===== config.mk =====
export PLATFORM = ihp-sg13g2
export DESIGN_NAME = cpu_host_ctrl
export DESIGN_NICKNAME = d
export VERILOG_FILES = /design/src/rtl/cpu_host_ctrl.sv
export SDC_FILE = /design/constraint.sdc
export NUM_CORES = 1
export LEC_CHECK = 0
export BUFFER_PORTS_ARGS = -buffer_cell sg13g2_buf_4
export CAP_MARGIN = 20
export CORE_ASPECT_RATIO = 1.5
export CORE_MARGIN = 20
export CORE_UTILIZATION = 55
export CTS_CLUSTER_DIAMETER = 120
export DETAILED_ROUTE_END_ITERATION = 8
export PLACE_DENSITY = 0.8
export SLEW_MARGIN = 25
export SYNTH_ARGS = -nofsm -noshare
export SYNTH_HDL_FRONTEND = slang
export SYNTH_SLANG_ARGS = --single-unit

===== constraint.sdc =====
create_clock -name clk -period 1.84 [get_ports clk]
set_clock_uncertainty 0.1 [all_clocks]
set_input_delay 0.46 -clock clk [delete_from_list [all_inputs] [get_ports clk]]
set_output_delay 0.46 -clock clk [all_outputs]
set_load 0.005 [all_outputs]

===== src/rtl/cpu_host_ctrl.sv =====
// rtl/cpu_host_ctrl.sv - host-side run controller: preload, core reset/launch, timed run, readback
module cpu_host_ctrl #(
    parameter int TIMEOUT = 4096,
    parameter int RST_CYC = 2
) (
    input  logic        clk,
    input  logic        reset,
    input  logic        start,
    input  logic [7:0]  rd_base,
    input  logic [8:0]  rd_len,
    input  logic        ld_valid,
    input  logic [7:0]  ld_addr,
    input  logic [7:0]  ld_data,
    input  logic        ld_last,
    output logic        ld_ready,
    output logic        cpu_reset,
    output logic        cpu_req,
    input  logic        cpu_done,
    output logic        mem_own,
    output logic        mem_wr_en,
    output logic [7:0]  mem_addr,
    output logic [7:0]  mem_wdata,
    input  logic [7:0]  mem_rdata,
    output logic        res_valid,
    output logic [7:0]  res_addr,
    output logic [7:0]  res_data,
    input  logic        res_ready,
    output logic        busy,
    output logic        run_done,
    output logic        timed_out,
    output logic [15:0] run_cycles
);

    typedef enum logic [2:0] {
        S_IDLE, S_LOAD, S_CRST, S_RUN, S_RDBK, S_FIN
    } state_t;

    localparam logic [15:0] RST_LAST    = 16'(RST_CYC - 1);
    localparam logic [15:0] TIMEOUT_M1  = 16'(TIMEOUT - 1);

    state_t      state, state_nx;
    logic [15:0] cnt, cnt_nx;
    logic [7:0]  base_q;
    logic [8:0]  len_q;
    logic        first_run;
    logic        run_exit_done;
    logic        run_exit_tmo;
    logic        res_acc;
    logic [7:0]  rd_addr;

    // run_cycles is cleared on start, so zero inside RUN marks the launch cycle
    assign first_run     = (run_cycles == 16'd0);
    assign run_exit_done = (state == S_RUN) && !first_run && cpu_done;
    assign run_exit_tmo  = (state == S_RUN) && !run_exit_done && (run_cycles == TIMEOUT_M1);
    assign rd_addr       = base_q + cnt[7:0];
    assign res_acc       = res_valid && res_ready;

    always_ff @(posedge clk) begin
        if (reset) begin
            state      <= S_IDLE;
            cnt        <= 16'd0;
            base_q     <= 8'd0;
            len_q      <= 9'd0;
            run_cycles <= 16'd0;
            timed_out  <= 1'b0;
        end else begin
            state <= state_nx;
            cnt   <= cnt_nx;
            if (state == S_IDLE && start) begin
                base_q     <= rd_base;
                len_q      <= rd_len;
                run_cycles <= 16'd0;
                timed_out  <= 1'b0;
            end
            if (state == S_RUN)
                run_cycles <= run_cycles + 16'd1;
            if (run_exit_tmo)
                timed_out <= 1'b1;
        end
    end

    always_comb begin
        state_nx = state;
        cnt_nx   = cnt;
        case (state)
            S_IDLE: begin
                cnt_nx = 16'd0;
                if (start) state_nx = S_LOAD;
            end
            S_LOAD: begin
                if (ld_valid && ld_last) begin
                    state_nx = S_CRST;
                    cnt_nx   = 16'd0;
                end
            end
            S_CRST: begin
                if (cnt == RST_LAST) begin
                    state_nx = S_RUN;
                    cnt_nx   = 16'd0;
                end else begin
                    cnt_nx = cnt + 16'd1;
                end
            end
            S_RUN: begin
                if (run_exit_done || run_exit_tmo) begin
                    state_nx = S_RDBK;
                    cnt_nx   = 16'd0;
                end
            end
            S_RDBK: begin
                if (len_q == 9'd0) begin
                    state_nx = S_FIN;
                end else if (res_acc) begin
                    if (cnt[8:0] == len_q - 9'd1) state_nx = S_FIN;
                    else                          cnt_nx   = cnt + 16'd1;
                end
            end
            S_FIN:   state_nx = S_IDLE;
            default: state_nx = S_IDLE;
        endcase
    end

    // Handshake outputs are squelched during reset so an abandoned run emits nothing
    always_comb begin
        ld_ready  = 1'b0;
        mem_wr_en = 1'b0;
        mem_addr  = 8'd0;
        mem_wdata = 8'd0;
        res_valid = 1'b0;
        res_addr  = 8'd0;
        res_data  = 8'd0;
        cpu_req   = 1'b0;
        cpu_reset = reset || (state != S_RUN);
        mem_own   = reset || (state != S_RUN);
        busy      = (state != S_IDLE);
        run_done  = (state == S_FIN);
        case (state)
            S_LOAD: begin
                ld_ready  = !reset;
                mem_wr_en = !reset && ld_valid;
                mem_addr  = ld_addr;
                mem_wdata = ld_data;
            end
            S_RUN: begin
                cpu_req = !reset && first_run;
            end
            S_RDBK: begin
                mem_addr  = rd_addr;
                res_addr  = rd_addr;
                res_valid = !reset && (len_q != 9'd0);
                res_data  = res_valid ? mem_rdata : 8'd0;
            end
            default: ;
        endcase
    end

endmodule


==> reports/metrics.csv, run 1 <==
stage,metric,value,unit
route,routedWlPerCell,22.67,um
layout,final_nets,794,
die,start_util,0.5636,
timing,timing.final.ws_setup,-0.2325,ns
die,io_pins,105,
timing,drv_fanout,0,
pwr,vdd_ir_drop_max,0.004444,V
worst_setup_path,crit_required,1.28,ns
worst_setup_path,crit_start,base_q[0]$_SDFFE_PP0P_,
worst_setup_path,timing.rr.start,len_q[0]$_SDFFE_PP0P_,
worst_setup_path,path_max_fanout,5,
pwr,power,3.416,mW
global_routing,first_global_vias,4012,
worst_setup_path,path_cells,a22oi_1 -> buf_2 -> nor4_2 -> buf_1 -> nor4_2 -> o21ai_1 -> and3_1 -> o21ai_1 -> a21o_1 -> buf_4,
timing,finalSetupViolCount,7,
route,ant_nets,0,
timing,finalHoldViolCount,0,
min_path,hold_depth,2,
clock_network,cts_num_sinks,53,
route,drt_iter0_markers,275,
timing,max-slew-margin-rel,0.8722,
timing,period_share,1.126,
timing,fin_crit,2.072,ns
min_path,holdPathEnd,timed_out$_SDFFE_PP0P_,
worst_setup_path,reg2reg_to,cnt[1]$_SDFFE_PP0P_,
min_path,hp-class,reg -> reg,
worst_setup_path,cp_slowest_cell,nor4_2,
die,die-area,23800,sq um
global_routing,antenna_found_initial,0,
outcome,status,finished with violations,
clock_network,cts.path.max_buffers,2,
clock_network,cts_tree,built,
timing,worst_slew_pin_slew,0.3205,ns
pwr,p_per_area,353.3,nW/um^2
synthesis,netlist_area,7105,sq um
synthesis,ys_seq_area_frac,0.3654,
worst_setup_path,crit_path_end_kind,output port,
route,drt_wl_total,16940,um
layout,final_layout_size_suffix_gt1_frac,0.2276,
route,viasPerCell,5.902,
route,drcViolationCount,0,
timing,holdWs,0.2078,ns
die,die_h,179.2,um
layout,area_delta_synth_final,36.08,%
route,first_pass_iters,4,
timing,rsz0062_at_grt,yes,
pwr,power.switching,940.2,uW
pwr,clkPwrFrac,0.128,
timing,fmax,482.5,MHz
synthesis,synth_seq_cells,53,
clock_network,htreeDepth,3,
pwr,swShare,0.2752,
worst_setup_path,worstRegToRegCells,10,
worst_setup_path,slowest_delay,0.25,ns
layout,antenna_cells,0,
pwr,p_seq_frac,0.511,
global_routing,grt_first_pass_wirelength,26020,um
clock_network,cts_buffers,9,
die,die_w,132.8,um
worst_setup_path,arrival,1.51,ns
route,vias,4409,
global_routing,grt_max_degree,9,
timing,finalMaxSlewViolations,0,
die,taps,0,
worst_setup_path,rrSetupSlack,0,ns
worst_setup_path,critPathKind,reg -> out,
synthesis,synth_cell_type_count,37,
place,port_buffers,104,
worst_setup_path,critPathLaunchType,register,
global_routing,track_usage,0.09750,
min_path,hold_start,timed_out$_SDFFE_PP0P_,
die,std_cell_rows,36,
pwr,pwr-share-comb,0.362,
place,gp_congestion,0.6038,
pwr,leakagePower,248.3,nW
clock_network,clock_latency,0.24,ns
clock_network,root_buffer,buf_4,
synthesis,ys.warnings.count,1,
synthesis,syn_area_per_cell,13.33,sq um
flow_run,max_cap_viol_count,0,
die,core,12610,sq um
place,dp_hpwl,14040,um
timing,fin_tns_setup,-1.112,ns
synthesis,synthCells,533,
place,dp.cells,712,
clock_network,hold_buffers,0,
global_routing,grt_overflow,0,
layout,final_cell_count_no_fill,747,
outcome,violations,setup timing,
pwr,internal_power,2.476,mW
clock_network,path_clk_slew,0.05,ns
## per-layer routing
metal,GRT usage,routed length (um),vias up
Metal3,0.1291,6614,214
Metal4,0.004870,1333,0
Metal2,0.2776,8987,1961
Metal1,-,-,2234
Metal5,0,0,-
## power by group through the flow
stage	Combinational [mW]	Sequential (mW)	Clock [mW]
final	1.24	1.74	0.436
after global routing	1.35	1.75	0.491
after CTS	1.05	1.74	0.453
after detailed placement	1.02	1.76	0
after global placement	0.985	1.75	0
after floorplan	0.686	1.72	0
## registers in the layout, summed over array words and instances (netlist names)
name and cells:
len_q 9, state 3, run_cycles 16, cnt 16, base_q 8, timed_out 1
## cell families (layout without fill, tap and decap cells)
family | Yosys count | in the layout | synth area share
mux | 1 | 1 | 0.002554
other cells | 1 | 53 | 0.001021
buf+inv | 71 | 233 | 0.08172
xor+xnor | 22 | 22 | 0.04495
compound gates | 121 | 121 | 0.1731
flops | 53 | 53 | 0.3654
simple gates | 264 | 264 | 0.3312
## layout by cell type, fill, tap and decap left out, drive strengths merged, types with 27 or more instances in the layout
cell	n
buf	206
a21oi	57
inv	27
tiehi	53
nor2	46
nand2	81
o21ai	30
dfrbpq	53
## how the worst max path moves through the flow
stage	end	slack, ns	cells past startpoint
floorplan	mem_addr[7]	0.07	8
global placement	mem_addr[7]	0.09	10
detailed placement	mem_addr[7]	-0.007	10
CTS	mem_addr[6]	-0.18	9
global route	mem_addr[7]	-0.36	10
finish	mem_addr[7]	-0.23	10
## cell usage after synthesis (all sizes together)
master	instances	area share
nand2	81	0.083
a21oi	57	0.074
dfrbpq	53	0.37
buf	47	0.063
nor2	46	0.047
o21ai	30	0.038
inv	24	0.018
a21o	23	0.041
and2	23	0.029
nand3	23	0.029
nor4	16	0.028
xnor2	15	0.031
nand2b	14	0.019
nand4	14	0.021
nor3	14	0.020
or2	9	0.012
xor2	7	0.014
a221oi	6	0.012
nand3b	6	0.011
a22oi	5	0.0076
and3	5	0.0089
or4	5	0.010
and4	3	0.0061
nor2b	3	0.0038
or3	2	0.0036
mux2	1	0.0026
tiehi	1	0.0010
## layout make-up
type / count / area, sq um
Clock buffer: 9 / 130.6
Clock inverter: 3 / 16.33
Fill cell: 584 / 2938
Inverter: 24 / 130.6
Multi-Input combinational cell: 408 / 4037
Sequential cell: 53 / 2616
Tie cell: 53 / 384.7
Timing Repair Buffer: 197 / 2353
## what timing repair did
action | in CTS | in global routing
resized for setup | 22 | 32
gates cloned | 0 | 0
setup buffers | 6 | 22
pin swaps | 22 | 34
setup endpoints to repair | 19 | 37
## per-stage QoR
step | cell area [sq um] | setup slack (ns) | util
final | 9669 | -0.2325 | 0.7670
after floorplan | 7483 | 0.07253 | -
after global placement | 9067 | 0.08928 | 0.7192
after detailed placement | 9067 | -0.006681 | 0.7192
after CTS | 9342 | -0.1779 | 0.7411
after global routing | 9669 | -0.3555 | 0.7670
## worst max-delay path: cells and delay by family (launching register included)
kind / cells / cell delay [ns]
flops: 1 / 0.19
buf+inv: 3 / 0.32
simple gates: 3 / 0.44
compound gates: 4 / 0.34
No activity file was read; power rests on OpenSTA's default activity.
==> run 2, diff against run 1 <==
--- a/config.mk
+++ b/config.mk
@@ -8,11 +8,11 @@
 export BUFFER_PORTS_ARGS = -buffer_cell sg13g2_buf_4
 export CAP_MARGIN = 20
 export CORE_ASPECT_RATIO = 1.5
-export CORE_MARGIN = 20
-export CORE_UTILIZATION = 55
+export CORE_MARGIN = 30
+export CORE_UTILIZATION = 50
 export CTS_CLUSTER_DIAMETER = 120
 export DETAILED_ROUTE_END_ITERATION = 8
-export PLACE_DENSITY = 0.8
+export PLACE_DENSITY = 0.78
 export SLEW_MARGIN = 25
 export SYNTH_ARGS = -nofsm -noshare
 export SYNTH_HDL_FRONTEND = slang
==> constraint.sdc (replaced) <==
create_clock -name clk -period 1.7 [get_ports clk]
set_clock_uncertainty 0.1 [all_clocks]
set_input_delay 0.425 -clock clk [delete_from_list [all_inputs] [get_ports clk]]
set_output_delay 0.425 -clock clk [all_outputs]
set_load 0.005 [all_outputs]
==> run 2 against run 1 <==
  * The run still ends with setup timing unresolved
  * Global-route usage shrank 1.8 points
  * Total power grew 17%
  * Critical endpoint is now mem_addr[5]
  * Largest power group unchanged
  * Critical path type unchanged
  * Sequential power grew 7%
  * Utilization shrank 5.5 points
==> reports/metrics.csv, run 2 (synthesis results as in run 1) <==
stage,metric,value,unit,change
outcome,status,finished with violations,,
outcome,violations,setup timing,,
die,core,13930,sq um,+10%
layout,antenna_cells,0,,unchanged
timing,max-slew-margin-rel,0.9051,,+0.03298
layout,fillers,666,,+14%
pwr,leakagePower,320.5,nW,+29%
route,drt_iter0_markers,294,,+6.9%
worst_setup_path,critPathLaunchType,register,,
route,routed-wl-metal3,7764,um,+17%
flow_run,max_cap_viol_count,0,,unchanged
route,wl_metal4,1353,um,+1.5%
die,taps,0,,unchanged
clock_network,htreeDepth,3,,unchanged
layout,final_cell_mix,"108 x buf_4, 94 x buf_1, 78 x nand2_1",,
clock_network,path_clk_slew,0.03,ns,-0.02 ns
die,die-area,32410,sq um,+36%
worst_setup_path,cp_slowest_cell,dfrbpq_2,,
clock_network,cts_buffers,9,,unchanged
place,port_buffers,104,,unchanged
timing,finalSetupViolCount,29,,+22
timing,finalHoldViolCount,0,,unchanged
place,dp_slack,-0.08350,ns,-0.07682 ns
place,dp_hpwl,16240,um,+16%
route,drt-metal2-wl,10160,um,+13%
timing,holdWs,0.2276,ns,+0.01987 ns
clock_network,cts.path.max_buffers,2,,unchanged
clock_network,clock_latency,0.18,ns,-0.06 ns
route,first_pass_iters,4,,unchanged
layout,area_delta_synth_final,39.53,%,
layout,reg_top3,"cnt (16), run_cycles (16), len_q (9)",,
worst_setup_path,crit_cells,10,,unchanged
timing,worst_slew_pin_slew,0.2378,ns,-0.08269 ns
worst_setup_path,slowest_delay,0.19,ns,-0.06 ns
global_routing,grt_max_degree,9,,unchanged
worst_setup_path,path_cells,a22oi_1 -> o21ai_1 -> a221oi_1 -> buf_2 -> buf_1 -> o21ai_1 -> xnor2_1 -> nor2_2 -> a21o_1 -> buf_4,,
global_routing,first_global_vias,4266,,+6.3%
timing,fmax,516.6,MHz,
clock_network,hold_buffers,0,,unchanged
timing,timing.final.ws_setup,-0.2357,ns,-0.003271 ns
layout,layout_commonest_cell,buf_4,,
min_path,hold_depth,2,,unchanged
route,drt_wl_total,19300,um,+14%
route,routedWlPerCell,24.99,um,+10%
route,drcViolationCount,0,,unchanged
worst_setup_path,critPathKind,reg -> out,,
global_routing,grt_overflow,0,,unchanged
worst_setup_path,arrival,1.41,ns,-0.10 ns
die,die_h,206,um,+15%
global_routing,track_usage,0.07918,,-0.01832
layout,final_util,0.7118,,-0.05515
die,die_w,157.3,um,+18%
pwr,p_per_area,402.2,nW/um^2,+14%
layout,final_layout_size_suffix_gt1_frac,0.2202,,-0.007370
pwr,vdd_ir_drop_max,0.008329,V,+87%
global_routing,grt_first_pass_wirelength,28720,um,+10%
timing,rsz0062_at_grt,yes,,
place,gp_congestion,0.5922,,-1.9%
timing,drv_fanout,0,,unchanged
timing,period_share,1.139,,
worst_setup_path,worstRegToRegCells,14,,+4
route,ant_nets,0,,unchanged
global_routing,antenna_found_initial,0,,unchanged
worst_setup_path,crit_family,compound AO/OA/AOI/OAI gates,,
route,viasPerCell,5.873,,-0.50%
die,std_cell_rows,38,,+5.6%
layout,final_nets,819,,+3.1%
timing,fin_crit,1.936,ns,
timing,finalMaxSlewViolations,0,,unchanged
clock_network,cts_num_sinks,53,,unchanged
clock_network,cts_tree,built,,
die,start_util,0.5102,,-0.05345
clock_network,root_buffer,buf_8,,
worst_setup_path,crit_required,1.17,ns,-0.11 ns
worst_setup_path,critPathBufInv,3,,unchanged
route,vias,4534,,+2.8%
worst_setup_path,crit_path_end_kind,output port,,
min_path,hp-class,reg -> reg,,
worst_setup_path,cpMostUsedCell,o21ai_1,,
die,io_pins,105,,unchanged
worst_setup_path,path_max_fanout,5,,unchanged
run 2: report_power, final:
group | total [mW] | internal [mW] | switching (mW)
Clock | 0.706 | 0.395 | 0.311
Combinational | 1.41 | 0.687 | 0.720
Sequential | 1.87 | 1.82 | 0.0562
Total | 3.99 | 2.90 | 1.09
run 2: worst register-to-register path: stages (launching register included):
cell	delay [ns]
dfrbpq_1	0.19
or4_1	0.23
buf_8	0.10
nor3_2	0.09
buf_1	0.09
a22oi_1	0.07
buf_1	0.08
buf_1	0.06
buf_1	0.07
buf_1	0.07
buf_1	0.06
buf_1	0.06
a221oi_1	0.14
nand2_1	0.08
a221oi_1	0.13
run 2: final cells by class:
type / instances / area, sq um / area share
inverters: 24 / 130.6 / 0.01318
clock buffers: 9 / 212.3 / 0.02141
clock inverters: 3 / 16.33 / 0.001647
tie cells: 53 / 384.7 / 0.03880
repair buffers: 222 / 2533 / 0.2555
multi-input cells: 408 / 4032 / 0.4067
flip-flops and latches: 53 / 2605 / 0.2628
run 2: metrics by stage:
step	std cells	setup TNS (ns)	total power [mW]	area, sq um
2_1_floorplan	585	0	2.611	7512
3_3_place_gp	739	-0.01652	3.046	9321
3_5_place_dp	739	-0.5478	3.081	9321
4_1_cts	763	-2.669	3.860	9716
5_1_grt	772	-5.791	4.181	9914
6_report	772	-1.931	3.987	9914
run 2: metal layers:
layer	global-route usage	vias to the layer above	share of wire
Metal1	-	2294	-
Metal2	0.2149	2019	0.53
Metal3	0.1095	219	0.40
Metal4	0.003911	2	0.070
Metal5	0	-	0.00098
run 2: path summary, 6_finish.rpt:
check	startpoint	to	slack, ns
max	base_q[1]$_SDFFE_PP0P_	mem_addr[5]	-0.24
min	timed_out$_SDFFE_PP0P_	timed_out$_SDFFE_PP0P_	0.23
max reg2reg	len_q[2]$_SDFFE_PP0P_	state[0]$_SDFFE_PP0P_	-0.05
min reg2reg	timed_out$_SDFFE_PP0P_	timed_out$_SDFFE_PP0P_	0.23
run 2: what timing repair did:
action | 4_1_cts | 5_1_grt
pin swaps | 28 | 21
setup buffers | 13 | 10
resized for setup | 18 | 24
endpoints found under the hold margin | 0 | 0
endpoints found under the setup margin | 45 | 49
==> run 3, diff against run 2 <==
--- a/config.mk
+++ b/config.mk
@@ -9,10 +9,11 @@
 export CAP_MARGIN = 20
 export CORE_ASPECT_RATIO = 1.5
 export CORE_MARGIN = 30
-export CORE_UTILIZATION = 50
+export CORE_UTILIZATION = 45
+export CTS_BUF_LIST = sg13g2_buf_8
 export CTS_CLUSTER_DIAMETER = 120
 export DETAILED_ROUTE_END_ITERATION = 8
-export PLACE_DENSITY = 0.78
+export PLACE_DENSITY = 0.71
 export SLEW_MARGIN = 25
 export SYNTH_ARGS = -nofsm -noshare
 export SYNTH_HDL_FRONTEND = slang
==> run 3 against run 2 <==
  * The run still ends with setup timing unresolved
  * Hold slack got worse by 0.028 ns
  * Largest power group unchanged
  * Sequential cell count unchanged
  * First-iteration DRC count decreased by 17%
  * Final area increased by 0.29%
  * Global-route usage decreased by 0.40 points
  * Critical endpoint is now mem_addr[7]
  * Final cell count decreased by 0.26%
  * Clock-buffer cell count unchanged
  * Fmax decreased by 2.6%
==> reports/metrics.csv, run 3 (synthesis results as in run 1) <==
stage,metric,value,unit,change
place,dp.cells,736,,-0.41%
die,std_cell_rows,40,,+5.3%
die,taps,0,,unchanged
place,port_buffers,104,,unchanged
pwr,pwr-share-comb,0.349,,-0.004
route,first_pass_iters,4,,unchanged
die,core,15460,sq um,+11%
route,routedWlPerCell,25.32,um,+1.3%
place,dp_hpwl,16270,um,+0.19%
place,place_area,9353,sq um,+0.35%
place,gp_congestion,0.5929,,+0.12%
pwr,power,3.948,mW,-0.99%
layout,reg_top3,"cnt (16), run_cycles (16), len_q (9)",,
route,drt-metal2-wl,10440,um,+2.8%
pwr,internal_power,2.882,mW,-0.61%
route,wl_metal4,1017,um,-25%
route,drt_wl_total,19500,um,+1.1%
clock_network,cts_buffers,9,,unchanged
layout,area_delta_synth_final,39.94,%,
pwr,leakagePower,403.3,nW,+26%
pwr,clkPwrFrac,0.176,,about the same
layout,fillers,846,,+27%
layout,final_cell_mix,"105 x buf_4, 96 x buf_1, 78 x nand2_1",,
timing,holdWs,0.2000,ns,-0.02761 ns
min_path,hp-class,reg -> reg,,
route,vias,4442,,-2.0%
layout,final_layout_size_suffix_gt1_frac,0.2156,,-0.004623
die,die-area,34780,sq um,+7.3%
layout,final_nets,817,,-0.24%
die,die_h,213.9,um,+3.8%
clock_network,cts_num_sinks,53,,unchanged
die,die_w,162.6,um,+3.3%
route,drt_iter0_markers,244,,-17%
global_routing,track_usage,0.07522,,-0.003969
layout,fin_area,9943,sq um,+0.29%
pwr,p_per_area,397.0,nW/um^2,-1.3%
layout,final_util,0.6432,,-0.06864
timing,fin_crit,1.987,ns,+0.05151 ns
worst_setup_path,path_max_fanout,5,,unchanged
timing,period_share,1.169,,+0.03030
route,routed-wl-metal3,8037,um,+3.5%
route,viasPerCell,5.769,,-1.8%
pwr,p_seq_frac,0.476,,+0.006
worst_setup_path,crit_required,1.17,ns,about the same
clock_network,cts.path.max_buffers,2,,unchanged
layout,final_cell_count_no_fill,770,,-0.26%
route,drcViolationCount,0,,unchanged
timing,rsz0062_at_grt,yes,,
flow_run,max_cap_viol_count,0,,unchanged
pwr,swShare,0.2698,,-0.002840
layout,layout_commonest_cell,buf_4,,
clock_network,cts_tree,built,,
worst_setup_path,crit_path_end_kind,output port,,
layout,antenna_cells,0,,unchanged
die,io_pins,105,,unchanged
timing,finalMaxSlewViolations,0,,unchanged
clock_network,path_clk_slew,0.03,ns,about the same
timing,drv_fanout,0,,unchanged
timing,max-slew-margin-rel,0.8778,,-0.02732
timing,timing.final.ws_setup,-0.2872,ns,-0.05150 ns
global_routing,first_global_vias,4140,,-3.0%
outcome,status,finished with violations,,
worst_setup_path,critPathLaunchType,register,,
clock_network,root_buffer,buf_8,,
clock_network,clock_latency,0.18,ns,about the same
timing,worst_slew_pin_slew,0.3064,ns,+0.06851 ns
global_routing,antenna_found_initial,0,,unchanged
outcome,violations,setup timing,,
pwr,vdd_ir_drop_max,0.006934,V,-17%
global_routing,grt_first_pass_wirelength,29240,um,+1.8%
global_routing,grt_overflow,0,,unchanged
global_routing,grt_max_degree,9,,unchanged
clock_network,htreeDepth,3,,unchanged
worst_setup_path,critPathKind,reg -> out,,
pwr,power.switching,1.065,mW,-2.0%
timing,finalSetupViolCount,30,,+3.4%
die,start_util,0.4596,,-0.05054
timing,finalHoldViolCount,0,,unchanged
timing,fmax,503.2,MHz,-2.6%
worst_setup_path,arrival,1.46,ns,+0.05 ns
route,ant_nets,0,,unchanged
run 3: final cells by class:
class                           instances  area, sq um  share of cell area
Multi-Input combinational cell        408         4042              0.4066
Sequential cell                        53         2604              0.2619
Timing Repair Buffer                  220         2553              0.2568
Tie cell                               53        384.7             0.03869
Clock buffer                            9        212.3             0.02135
Inverter                               24        130.6             0.01314
Clock inverter                          3        16.33            0.001642
run 3: final timing paths:
check        depth (start not counted)  slack (ns)                   start                     end
max                                  9       -0.29  base_q[1]$_SDFFE_PP0P_             mem_addr[7]
min                                  2        0.20  timed_out$_SDFFE_PP0P_  timed_out$_SDFFE_PP0P_
max reg2reg                         10       -0.09   len_q[0]$_SDFFE_PP0P_    cnt[15]$_SDFFE_PP0P_
min reg2reg                          2        0.20  timed_out$_SDFFE_PP0P_  timed_out$_SDFFE_PP0P_
run 3: power groups by stage:
stage | logic [mW] | clock network [mW] | registers [mW]
6_report | 1.38 | 0.693 | 1.88
5_1_grt | 1.51 | 0.753 | 1.88
4_1_cts | 1.29 | 0.713 | 1.88
3_5_place_dp | 1.23 | 0 | 1.89
3_3_place_gp | 1.20 | 0 | 1.89
2_1_floorplan | 0.744 | 0 | 1.87
run 3: what timing repair did:
item / 4_1_cts / 5_1_grt
hold buffers: 0 / 0
gates resized for setup: 20 / 14
setup buffers: 23 / 16
pin swaps: 24 / 38
gates cloned: 0 / 0
endpoints found under the setup margin: 28 / 39
run 3: worst max-delay path: stages, from the launching register on:
cell      delay, ns
dfrbpq_2       0.19
a22oi_1        0.12
o21ai_1        0.10
a221oi_1       0.20
buf_2          0.15
o21ai_1        0.10
and3_1         0.11
o21ai_1        0.12
a21o_1         0.11
buf_4          0.09
run 3: layer usage:
metal,global-route usage,part of all wire,up-vias
Metal4,0.003641,0.052,0
Metal1,-,-,2292
Metal5,0,0,-
Metal3,0.1059,0.41,159
Metal2,0.2027,0.54,1991
run 3: through the flow:
| step | setup slack [ns] | TNS (ns) |
|---|---|---|
| finish | -0.2872 | -2.861 |
| global route | -0.3812 | -5.371 |
| CTS | -0.2980 | -1.970 |
| detailed placement | -0.1005 | -0.2444 |
| global placement | -0.05823 | -0.05901 |
| floorplan | 0.01127 | 0 |
